### src/rtl/uart_pkg.sv
// Shared UART definitions: receiver state encoding and bit-timing helpers
// used by both uart_rx and uart_tx.
package uart_pkg;

   localparam int unsigned DEF_CLK_FREQ = 25_000_000;
   localparam int unsigned DEF_BAUD     = 115_200;

   // Receiver FSM states
   typedef enum logic [2:0] {
      IDLE   = 3'd0,
      START  = 3'd1,
      DATA   = 3'd2,
      PARITY = 3'd3,
      STOP   = 3'd4,
      BREAK  = 3'd5
   } uart_rx_state_e;

   // Clocks per serial bit (integer division)
   function automatic int unsigned calc_clks_per_bit(input int unsigned clk_freq,
                                                     input int unsigned baud);
      return clk_freq / baud;
   endfunction

   // Clocks from the start edge to the middle of the start bit
   function automatic int unsigned calc_half_bit(input int unsigned clk_freq,
                                                 input int unsigned baud);
      return calc_clks_per_bit(clk_freq, baud) / 2;
   endfunction

endpackage

### src/rtl/uart_rx_sync.sv
// Two-flop synchroniser for the asynchronous rx pin, plus a falling-edge
// detect on the synchronised signal. All flops reset to the idle (high) level
// so that reset release never looks like a start edge.
module uart_rx_sync (
   input  logic clk_i,
   input  logic rst_i,
   input  logic rx_i,
   output logic rx_s_o,
   output logic fall_c
);

   logic meta_q;
   logic sync_q;
   logic prev_q;

   // Synchroniser chain and one-cycle history for edge detection
   always_ff @(posedge clk_i or posedge rst_i) begin
      if (rst_i) begin
         meta_q <= 1'b1;
         sync_q <= 1'b1;
         prev_q <= 1'b1;
      end else begin
         meta_q <= rx_i;
         sync_q <= meta_q;
         prev_q <= sync_q;
      end
   end

   assign rx_s_o = sync_q;
   assign fall_c = prev_q & ~sync_q;

endmodule

### src/rtl/uart_rx.sv
// UART receiver, 8N1, LSB first, mid-bit sampling.
// Optional even-parity checking is enabled with the macro UART_RX_PARITY_EN;
// without it the frame is 8N1 and parity_err is tied low.
module uart_rx
   import uart_pkg::*;
#(
   parameter int unsigned CLK_FREQ = DEF_CLK_FREQ,
   parameter int unsigned BAUD     = DEF_BAUD
) (
   input  logic       clk_25mhz,
   input  logic       reset,
   input  logic       rx,
   output logic [7:0] data,
   output logic       data_valid,
   output logic       frame_err,
   output logic       parity_err,
   output logic       busy
);

   localparam int unsigned CLKS_PER_BIT = calc_clks_per_bit(CLK_FREQ, BAUD);
   localparam int unsigned HALF_BIT     = calc_half_bit(CLK_FREQ, BAUD);
   localparam int unsigned CNT_W        = $clog2(CLKS_PER_BIT);

   localparam logic [CNT_W-1:0] BIT_LAST  = CNT_W'(CLKS_PER_BIT - 1);
   localparam logic [CNT_W-1:0] HALF_LAST = CNT_W'(HALF_BIT - 1);

   logic rx_s;
   logic fall_c;

   uart_rx_sync u_sync (
      .clk_i  (clk_25mhz),
      .rst_i  (reset),
      .rx_i   (rx),
      .rx_s_o (rx_s),
      .fall_c (fall_c)
   );

   uart_rx_state_e   state_q;
   logic [CNT_W-1:0] cnt_q;
   logic [2:0]       bit_idx_q;
   logic [7:0]       shift_q;
   logic [7:0]       data_q;
   logic             data_valid_q;
   logic             frame_err_q;
   logic             busy_q;

`ifdef UART_RX_PARITY_EN
   logic par_bit_q;
   logic parity_err_q;
   logic par_bad;

   // Even parity: data bits plus parity bit must XOR to zero
   assign par_bad = (^shift_q) ^ par_bit_q;
`endif

   // Receive FSM: bit timing, shifting and registered strobes
   always_ff @(posedge clk_25mhz or posedge reset) begin
      if (reset) begin
         state_q      <= IDLE;
         cnt_q        <= '0;
         bit_idx_q    <= '0;
         shift_q      <= '0;
         data_q       <= '0;
         data_valid_q <= 1'b0;
         frame_err_q  <= 1'b0;
         busy_q       <= 1'b0;
`ifdef UART_RX_PARITY_EN
         par_bit_q    <= 1'b0;
         parity_err_q <= 1'b0;
`endif
      end else begin
         data_valid_q <= 1'b0;
         frame_err_q  <= 1'b0;
`ifdef UART_RX_PARITY_EN
         parity_err_q <= 1'b0;
`endif
         case (state_q)
            IDLE: begin
               if (fall_c) begin
                  cnt_q     <= '0;
                  bit_idx_q <= '0;
                  state_q   <= START;
                  busy_q    <= 1'b1;
               end
            end

            START: begin
               if (cnt_q == HALF_LAST) begin
                  cnt_q <= '0;
                  if (!rx_s) begin
                     state_q <= DATA;
                  end else begin
                     // Line back high at mid-start: glitch, not a frame
                     state_q <= IDLE;
                     busy_q  <= 1'b0;
                  end
               end else begin
                  cnt_q <= cnt_q + CNT_W'(1);
               end
            end

            DATA: begin
               if (cnt_q == BIT_LAST) begin
                  cnt_q              <= '0;
                  shift_q[bit_idx_q] <= rx_s;
                  if (bit_idx_q == 3'd7) begin
`ifdef UART_RX_PARITY_EN
                     state_q <= PARITY;
`else
                     state_q <= STOP;
`endif
                  end else begin
                     bit_idx_q <= bit_idx_q + 3'd1;
                  end
               end else begin
                  cnt_q <= cnt_q + CNT_W'(1);
               end
            end

`ifdef UART_RX_PARITY_EN
            PARITY: begin
               if (cnt_q == BIT_LAST) begin
                  cnt_q     <= '0;
                  par_bit_q <= rx_s;
                  state_q   <= STOP;
               end else begin
                  cnt_q <= cnt_q + CNT_W'(1);
               end
            end
`endif

            STOP: begin
               if (cnt_q == BIT_LAST) begin
                  cnt_q <= '0;
                  if (rx_s) begin
                     // Return to IDLE mid-stop so a back-to-back start edge is caught
                     state_q <= IDLE;
                     busy_q  <= 1'b0;
`ifdef UART_RX_PARITY_EN
                     if (par_bad) begin
                        parity_err_q <= 1'b1;
                     end else begin
                        data_q       <= shift_q;
                        data_valid_q <= 1'b1;
                     end
`else
                     data_q       <= shift_q;
                     data_valid_q <= 1'b1;
`endif
                  end else begin
                     frame_err_q <= 1'b1;
                     state_q     <= BREAK;
`ifdef UART_RX_PARITY_EN
                     parity_err_q <= par_bad;
`endif
                  end
               end else begin
                  cnt_q <= cnt_q + CNT_W'(1);
               end
            end

            BREAK: begin
               // Held-low line: stay here until idle so only one frame_err fires
               if (rx_s) begin
                  state_q <= IDLE;
                  busy_q  <= 1'b0;
               end
            end

            default: begin
               state_q <= IDLE;
               busy_q  <= 1'b0;
            end
         endcase
      end
   end

   assign data       = data_q;
   assign data_valid = data_valid_q;
   assign frame_err  = frame_err_q;
   assign busy       = busy_q;

`ifdef UART_RX_PARITY_EN
   assign parity_err = parity_err_q;
`else
   assign parity_err = 1'b0;
`endif

endmodule
### config.mk
export PLATFORM = asap7
export DESIGN_NAME = uart_rx
export DESIGN_NICKNAME = d
export VERILOG_FILES = /design/src/rtl/uart_pkg.sv /design/src/rtl/uart_rx_sync.sv /design/src/rtl/uart_rx.sv
export SDC_FILE = /design/constraint.sdc
export NUM_CORES = 1
export LEC_CHECK = 0
export BUFFER_PORTS_ARGS = -buffer_cell BUFx2_ASAP7_75t_R
export CAP_MARGIN = 25
export CELL_PAD_IN_SITES_DETAIL_PLACEMENT = 2
export CELL_PAD_IN_SITES_GLOBAL_PLACEMENT = 2
export CORE_MARGIN = 2.5
export CORE_UTILIZATION = 44
export CORNER = TC
export DETAILED_ROUTE_END_ITERATION = 6
export HOLD_SLACK_MARGIN = 10.0
export PLACE_DENSITY_LB_ADDON = 0.2
export SLEW_MARGIN = 25
export SYNTH_ARGS = -nofsm -noshare
export SYNTH_HDL_FRONTEND = slang
export SYNTH_HIERARCHICAL = 1
export SYNTH_MINIMUM_KEEP_SIZE = 0
export SYNTH_SLANG_ARGS = --single-unit
### constraint.sdc
# times in ps, capacitances in fF
create_clock -name clk_25mhz -period 499 [get_ports clk_25mhz]
set_input_delay 24.95 -clock clk_25mhz [delete_from_list [all_inputs] [get_ports clk_25mhz]]
set_output_delay 24.95 -clock clk_25mhz [all_outputs]
set_load 0.5 [all_outputs]
==> results of run 1 <==
-- power by group through the flow --
stage	clock, mW	sequential (mW)	combinational, mW
floorplan	0	0.0800	0.0895
global placement	0	0.0901	0.0834
detailed placement	0	0.0906	0.0850
CTS	0.0596	0.0887	0.0859
global route	0.0618	0.0903	0.0905
finish	0.0583	0.0885	0.0857
-- through the flow --
stage | util [%] | power, mW
floorplan | - | 0.1695
global placement | 51.01 | 0.1735
detailed placement | 51.01 | 0.1756
CTS | 53.08 | 0.2342
global route | 53.08 | 0.2425
finish | 53.08 | 0.2325
-- cell usage in the layout, fill, tap and decap left out, types with 2 or more instances in the layout --
| cell | n |
|---|---|
| XOR2x2 | 2 |
| NAND3x1 | 2 |
| OR4x1 | 2 |
| AOI21x1 | 4 |
| OA211x2 | 2 |
| NAND2x1 | 21 |
| AND2x2 | 8 |
| NOR2x1 | 8 |
| AND4x1 | 4 |
| AO221x2 | 2 |
| DFFASRHQNx1 | 36 |
| OR3x1 | 8 |
| AO21x1 | 6 |
| INVx1 | 30 |
| OR5x1 | 5 |
| NOR2x2 | 2 |
| BUFx10 | 2 |
| XNOR2x1 | 2 |
| BUFx2 | 24 |
| AO221x1 | 3 |
| AND4x2 | 2 |
| TIEHIx1 | 36 |
| OA21x2 | 20 |
| OAI21x1 | 4 |
| AND3x1 | 9 |
-- tightest hold or removal path, stage by stage --
cell and delay [ps]:
BUFx2 15, BUFx2 17, BUFx2 17, BUFx2 17
-- layer usage --
| layer | share of wire, % | wire length (µm) | up-vias |
|---|---|---|---|
| M1 | - | - | 743 |
| M2 | 42 | 240 | 1128 |
| M3 | 51 | 290 | 64 |
| M4 | 5.1 | 29 | 12 |
| M5 | 1.8 | 10 | 0 |
| M6 | 0 | 0 | 0 |
| M7 | 0 | 0 | - |
-- cells by family after synthesis --
family	Yosys count	synth area share, %
buf+inv	44	8.546
xor+xnor	5	2.849
compound gates	43	16.49
fa+ha+maj	1	0.4498
simple gates	74	24.44
other cells	3	0.4498
flops	36	46.78
-- registers in the layout, summed over array words and instances, names as in the netlist --
name / cells
data: 8
state_q: 3
u_sync/rx_s_o: 1
u_sync/meta_q: 1
cnt_q: 8
shift_q: 8
data_valid: 1
frame_err: 1
u_sync/prev_q: 1
busy: 1
bit_idx_q: 3
-- path summary, 6_finish.rpt --
kind / startpoint / to / slack [ps]
max reg2reg: state_q[2] / state_q[2] / 154
min: rx / u_sync/meta_q / 18
max: state_q[2] / state_q[2] / 154
min in group asynchronous: reset / u_sync/rx_s_o / 20
max in group asynchronous: reset / shift_q[7] / 440
min reg2reg: u_sync/meta_q / u_sync/rx_s_o / 47
-- final cells by class --
| type | count | area share [%] |
|---|---|---|
| sequential | 36 | 40.54 |
| clock buffer | 7 | 2.295 |
| tie | 37 | 4.807 |
| multi-input combinational | 123 | 38.33 |
| tap | 58 | 5.024 |
| timing repair buffer | 20 | 4.374 |
| clock inverter | 1 | 0.3032 |
| inverter | 32 | 4.331 |
-- what timing repair did --
action | CTS | global route
endpoints found under the hold margin | 37 | 0
hold buffers | 6 | 0
endpoints found under the setup margin | 0 | 0
gates resized for setup | 0 | 0
==> impl_metrics.csv, run 1 <==
group,metric,value,unit
status,status,"finished, final reports clean",
place,place.detailed.hpwl,435.1,µm
worst_setup_path,crit_fanout,13,
global_route,grt_overflow,0,
synthesis,synthTopCellsByArea,"DFFASRHQNx1 47%, OA21x2 7.0%, NAND2x1 6.3%",
sta,timing.final.ws_setup,154.2,ps
global_route,grt_max_degree,34,
worst_setup_path,cp_cell_sequence,"NAND2x1 -> NOR2x1 -> AO221x1 -> OR3x1 -> AO21x1 -> AO221x2",
sta,finalSetupViolCount,0,
synthesis,syn_area_per_cell,0.1416,µm²
synthesis,synthCells,206,
clock_network,cts_buffer_depth,2,
final_layout,antenna_cells,0,
final_layout,multi_input_area,12.90,µm²
sta,fin_skew,5.120,ps
synthesis,yosysWarnings,33,
sta,period_share,69.09,%
worst_setup_path,cp.required,553,ps
floorplan,die_h,13.14,µm
clock_network,clock-sinks,36,
clock_network,htreeDepth,2,
power,power_density,6907,mW/mm²
worst_setup_path,path_depth,6,
sta,fmax,2901,MHz
sta,hold_violations,0,
place,pre_cts_ws,160.3,ps
floorplan,start_util,46.00,%
sta,tns,0,ps
drt,num_vias,1947,
power,switching_share,39.94,%
synthesis,seq_area_frac_synth,46.78,%
synthesis,synthArstFlopShare,100.0,%
sta,final_max_slew_viol_count,0,
final_layout,finalNonFillerCells,314,
final_layout,regArea,13.65,µm²
sta,fin_crit,344.8,ps
final_layout,area_growth,15.39,%
synthesis,ys_types,36,
floorplan,ios,15,
min_path,hp-class,"in -> reg",
clock_network,clock_latency,54,ps
sta,fin_hold_ws,17.62,ps
place,gp_congestion,0.5192,
global_route,grt_use_total,4.102,%
drt,drt_pre_antenna_iters,3,
synthesis,yosysTopAreaCell,"DFFASRHQNx1",
final_layout,num-fill-cells,448,
drt,antenna_left,0,
synthesis,synth.most_common_cell,"DFFASRHQNx1",
clock_network,clock-root-buffer,"BUFx2",
power,peakVddDrop,1263,µV
drt,via_per_inst,6.201,
drt,wl,570,µm
clock_network,post-cts-setup-buffer-count,0,
floorplan,die_w,13.14,µm
final_layout,final_cell_area,33.67,µm²
drt,wl_per_cell,1.815,µm
power,leakagePower,23.34,nW
drt,route.detailed.drc,0,
global_route,grt-busiest-layer,"M2",
synthesis,synth_top_area_share,46.78,%
sta,rsz0062_at_grt,"false",
place,dpl.cell_count,300,
floorplan,floorplan.core_area,63.42,µm²
global_route,grt_pass1_wl,932,µm
global_route,use_m3,8.065,%
worst_setup_path,worst_setup_path_start_kind,"flip-flop",
floorplan,dieArea,172.7,µm²
worst_setup_path,crit_buf_inv,0,
power,p_int,139.6,µW
worst_setup_path,path_class,"reg -> reg",
global_route,grt_pass1_vias,1810,
flow_run,drv_cap,0,
sta,worst_pin_slew,137.5,ps
place,dpl_cell_area,32.35,µm²
worst_setup_path,arrival,399,ps
clock_network,cts_buffers,5,
synthesis,synth_ff_type,"DFFASRHQNx1",
worst_setup_path,rr_worst_depth,6,
clock_network,cts_tree,"done",
place,port_buffers,13,
clock_network,path_clk_slew,36,ps
power,p_clk_share,25.1,%
final_layout,fin_nets,258,
worst_setup_path,max_stage_delay,111,ps
power,pwr-share-seq,38.1,%
sta,maxSlewHeadroom,57.04,%
synthesis,netlist_area,29.18,µm²
synthesis,synth-seq-cells,36,
worst_setup_path,cp_slowest_cell,"DFFASRHQNx1",
final_layout,drive_gt1_share,28.52,%
drt,drtIter0Drc,54,
power,combPwrFrac,36.9,%
global_route,grt_use_m4,1.351,%
synthesis,synth_common_cells,"36 x DFFASRHQNx1, 30 x INVx1, 21 x NAND2x1, 20 x OA21x2",
worst_setup_path,end_kind,"flip-flop",
min_path,whs_path_depth,4,
power,p_sw,92.87,µW
worst_setup_path,cpLargestDelayFamily,"simple AND/OR/NAND/NOR gates",
floorplan,rows,29,
global_route,m2_usage,9.403,%
(Power assumes the default switching activity.)
==> run 2, diff against run 1 <==
--- a/config.mk
+++ b/config.mk
@@ -10,7 +10,7 @@
 export CELL_PAD_IN_SITES_DETAIL_PLACEMENT = 2
 export CELL_PAD_IN_SITES_GLOBAL_PLACEMENT = 2
 export CORE_MARGIN = 2.5
-export CORE_UTILIZATION = 44
+export CORE_UTILIZATION = 41
 export CORNER = TC
 export DETAILED_ROUTE_END_ITERATION = 6
 export HOLD_SLACK_MARGIN = 10.0
==> constraint.sdc (replaced) <==
# times in ps, capacitances in fF
create_clock -name clk_25mhz -period 345 [get_ports clk_25mhz]
set_input_delay 17.25 -clock clk_25mhz [delete_from_list [all_inputs] [get_ports clk_25mhz]]
set_output_delay 17.25 -clock clk_25mhz [all_outputs]
set_load 0.5 [all_outputs]
==> run 2 against run 1 <==
Via count up 2.5%. Largest cell class unchanged. Fmax grew 7.6%. Clock power rose by 20%. Highest routed layer unchanged. Combinational power increased by 79%. Clock skew is 0.20 ps higher.
==> impl_metrics.csv, run 2 (same netlist as run 1, synthesis figures left out) <==
group,metric,value,unit
status,status,"finished, final reports clean",
sta,rsz0062_at_grt,"false",
sta,maxSlewHeadroom,65.73,%
worst_setup_path,arrival,357,ps
final_layout,area_growth,18.79,%
power,fin_total_pwr,339.4,µW
clock_network,cts_buffers,5,
drt,antenna_left,0,
sta,fin_skew,5.323,ps
sta,finalSetupViolCount,0,
worst_setup_path,crit_fanout,9,
final_layout,post-route-util,51.12,%
final_layout,layout_common_cells,"36 x DFFASRHQNx1, 36 x TIEHIx1, 30 x INVx1, 27 x BUFx2, 21 x NAND2x1",
power,pwr-share-seq,34.3,%
drt,wl_m4,36,µm
drt,via_per_inst,6.064,
worst_setup_path,end_kind,"flip-flop",
place,place.detailed.hpwl,463.5,µm
global_route,grt_pass1_vias,1940,
sta,tns,0,ps
power,peakVddDrop,2259,µV
clock_network,clock-root-buffer,"BUFx2",
worst_setup_path,cp.required,381,ps
floorplan,die_h,13.44,µm
power,switching_share,40.97,%
sta,fin_hold_ws,25.94,ps
worst_setup_path,path_class,"reg -> reg",
power,p_sw,139.1,µW
clock_network,cts_resized,0,
final_layout,multi_input_area,12.90,µm²
worst_setup_path,crit_buf_inv,0,
sta,fin_crit,320.3,ps
power,p_clk_share,20.6,%
place,dpl.cell_count,313,
worst_setup_path,worst_setup_path_start_kind,"flip-flop",
worst_setup_path,cp_cell_sequence,"AOI21x1 -> OR4x1 -> OR3x2 -> OR3x1 -> XNOR2x2 -> AND2x2",
drt,wl_m3,303,µm
global_route,grt_pass1_wl,973,µm
clock_network,cts_buffer_depth,2,
floorplan,ios,15,
drt,highest_layer,"M5",
floorplan,dieArea,180.5,µm²
place,port_buffers,13,
clock_network,clock_latency,53,ps
clock_network,path_clk_slew,35,ps
floorplan,die_w,13.44,µm
worst_setup_path,cp_slowest_cell,"DFFASRHQNx1",
drt,wl_m2,254,µm
floorplan,floorplan.core_area,67.80,µm²
floorplan,start_util,43.03,%
clock_network,clock-sinks,36,
drt,drtIter0Drc,54,
drt,drt_pre_antenna_iters,3,
sta,hold_violations,0,
drt,wl,605,µm
final_layout,drive_gt1_share,31.97,%
final_layout,finalNonFillerCells,329,
drt,num_vias,1995,
worst_setup_path,max_stage_delay,100,ps
global_route,grt_use_total,4.204,%
flow_run,drv_cap,0,
final_layout,antenna_cells,0,
sta,final_max_slew_viol_count,0,
sta,period_share,92.84,%
floorplan,rows,30,
final_layout,num-fill-cells,477,
sta,worst_pin_slew,109.7,ps
worst_setup_path,cpLargestDelayFamily,"simple AND/OR/NAND/NOR gates",
power,power_density,9793,mW/mm²
clock_network,cts_tree,"done",
sta,fmax,3122,MHz
min_path,hp-class,"in -> async",
power,p_int,200.3,µW
global_route,grt_max_degree,34,
clock_network,htreeDepth,2,
power,combPwrFrac,45.0,%
final_layout,fin_nets,271,
drt,wl_per_cell,1.839,µm
power,leakagePower,24.93,nW
final_layout,regArea,13.65,µm²
place,gp_congestion,0.5141,
drt,route.detailed.drc,0,
global_route,grt_overflow,0,
-- run 2: cell count changes in the layout (fill, tap and decap cells not counted), sizes merged --
cell,previous run,this run
BUF,27,40
-- run 2: final timing paths --
path	startpoint	to	slack (ps)	cells past startpoint
worst max-delay path	state_q[0]	cnt_q[5]	25	6
worst min-delay path	reset	u_sync/meta_q	26	6
worst max register to register	state_q[0]	cnt_q[5]	25	6
worst min register to register	u_sync/meta_q	u_sync/rx_s_o	47	1
max in group asynchronous	reset	cnt_q[0]	276	5
min in group clk_25mhz	rx	u_sync/meta_q	29	5
-- run 2: through the flow --
step | instance area (µm²) | setup WS, ps
after floorplan | 30.66 | 45.54
after global placement | 33.37 | 35.33
after detailed placement | 33.37 | 30.73
after CTS | 34.66 | 26.96
after global routing | 34.66 | 20.30
final | 34.66 | 24.69
-- run 2: cell type report --
cell class	instances	share of cell area, %
clock buffers	7	1.767
clock inverters	1	0.2524
inverters	32	4.207
multi-input cells	123	37.23
flip-flops and latches	36	39.38
well taps	60	5.048
tie cells	37	4.670
repair buffers	33	7.446
-- run 2: tightest hold or removal path: stages --
cell,delay (ps)
BUFx2,15
BUFx2,17
BUFx2,18
BUFx2,18
INVx1,7
BUFx2,21
-- run 2: power groups by stage --
stage	logic, mW	registers (mW)	clock network (mW)
finish	0.153	0.117	0.0700
CTS	0.152	0.117	0.0712
global placement	0.148	0.118	0
detailed placement	0.150	0.120	0
global route	0.160	0.118	0.0747
floorplan	0.129	0.116	0
-- run 2: timing repair --
action                    4_1_cts  5_1_grt
hold endpoints to repair       37        0
hold buffers                    8        0
setup buffers                   0        0
-- run 2: layer usage --
layer,GRT usage (%),up-vias
M7,0,-
M6,0,0
M5,1.120,0
M4,1.560,13
M3,8.375,62
M2,9.303,1153
M1,-,767
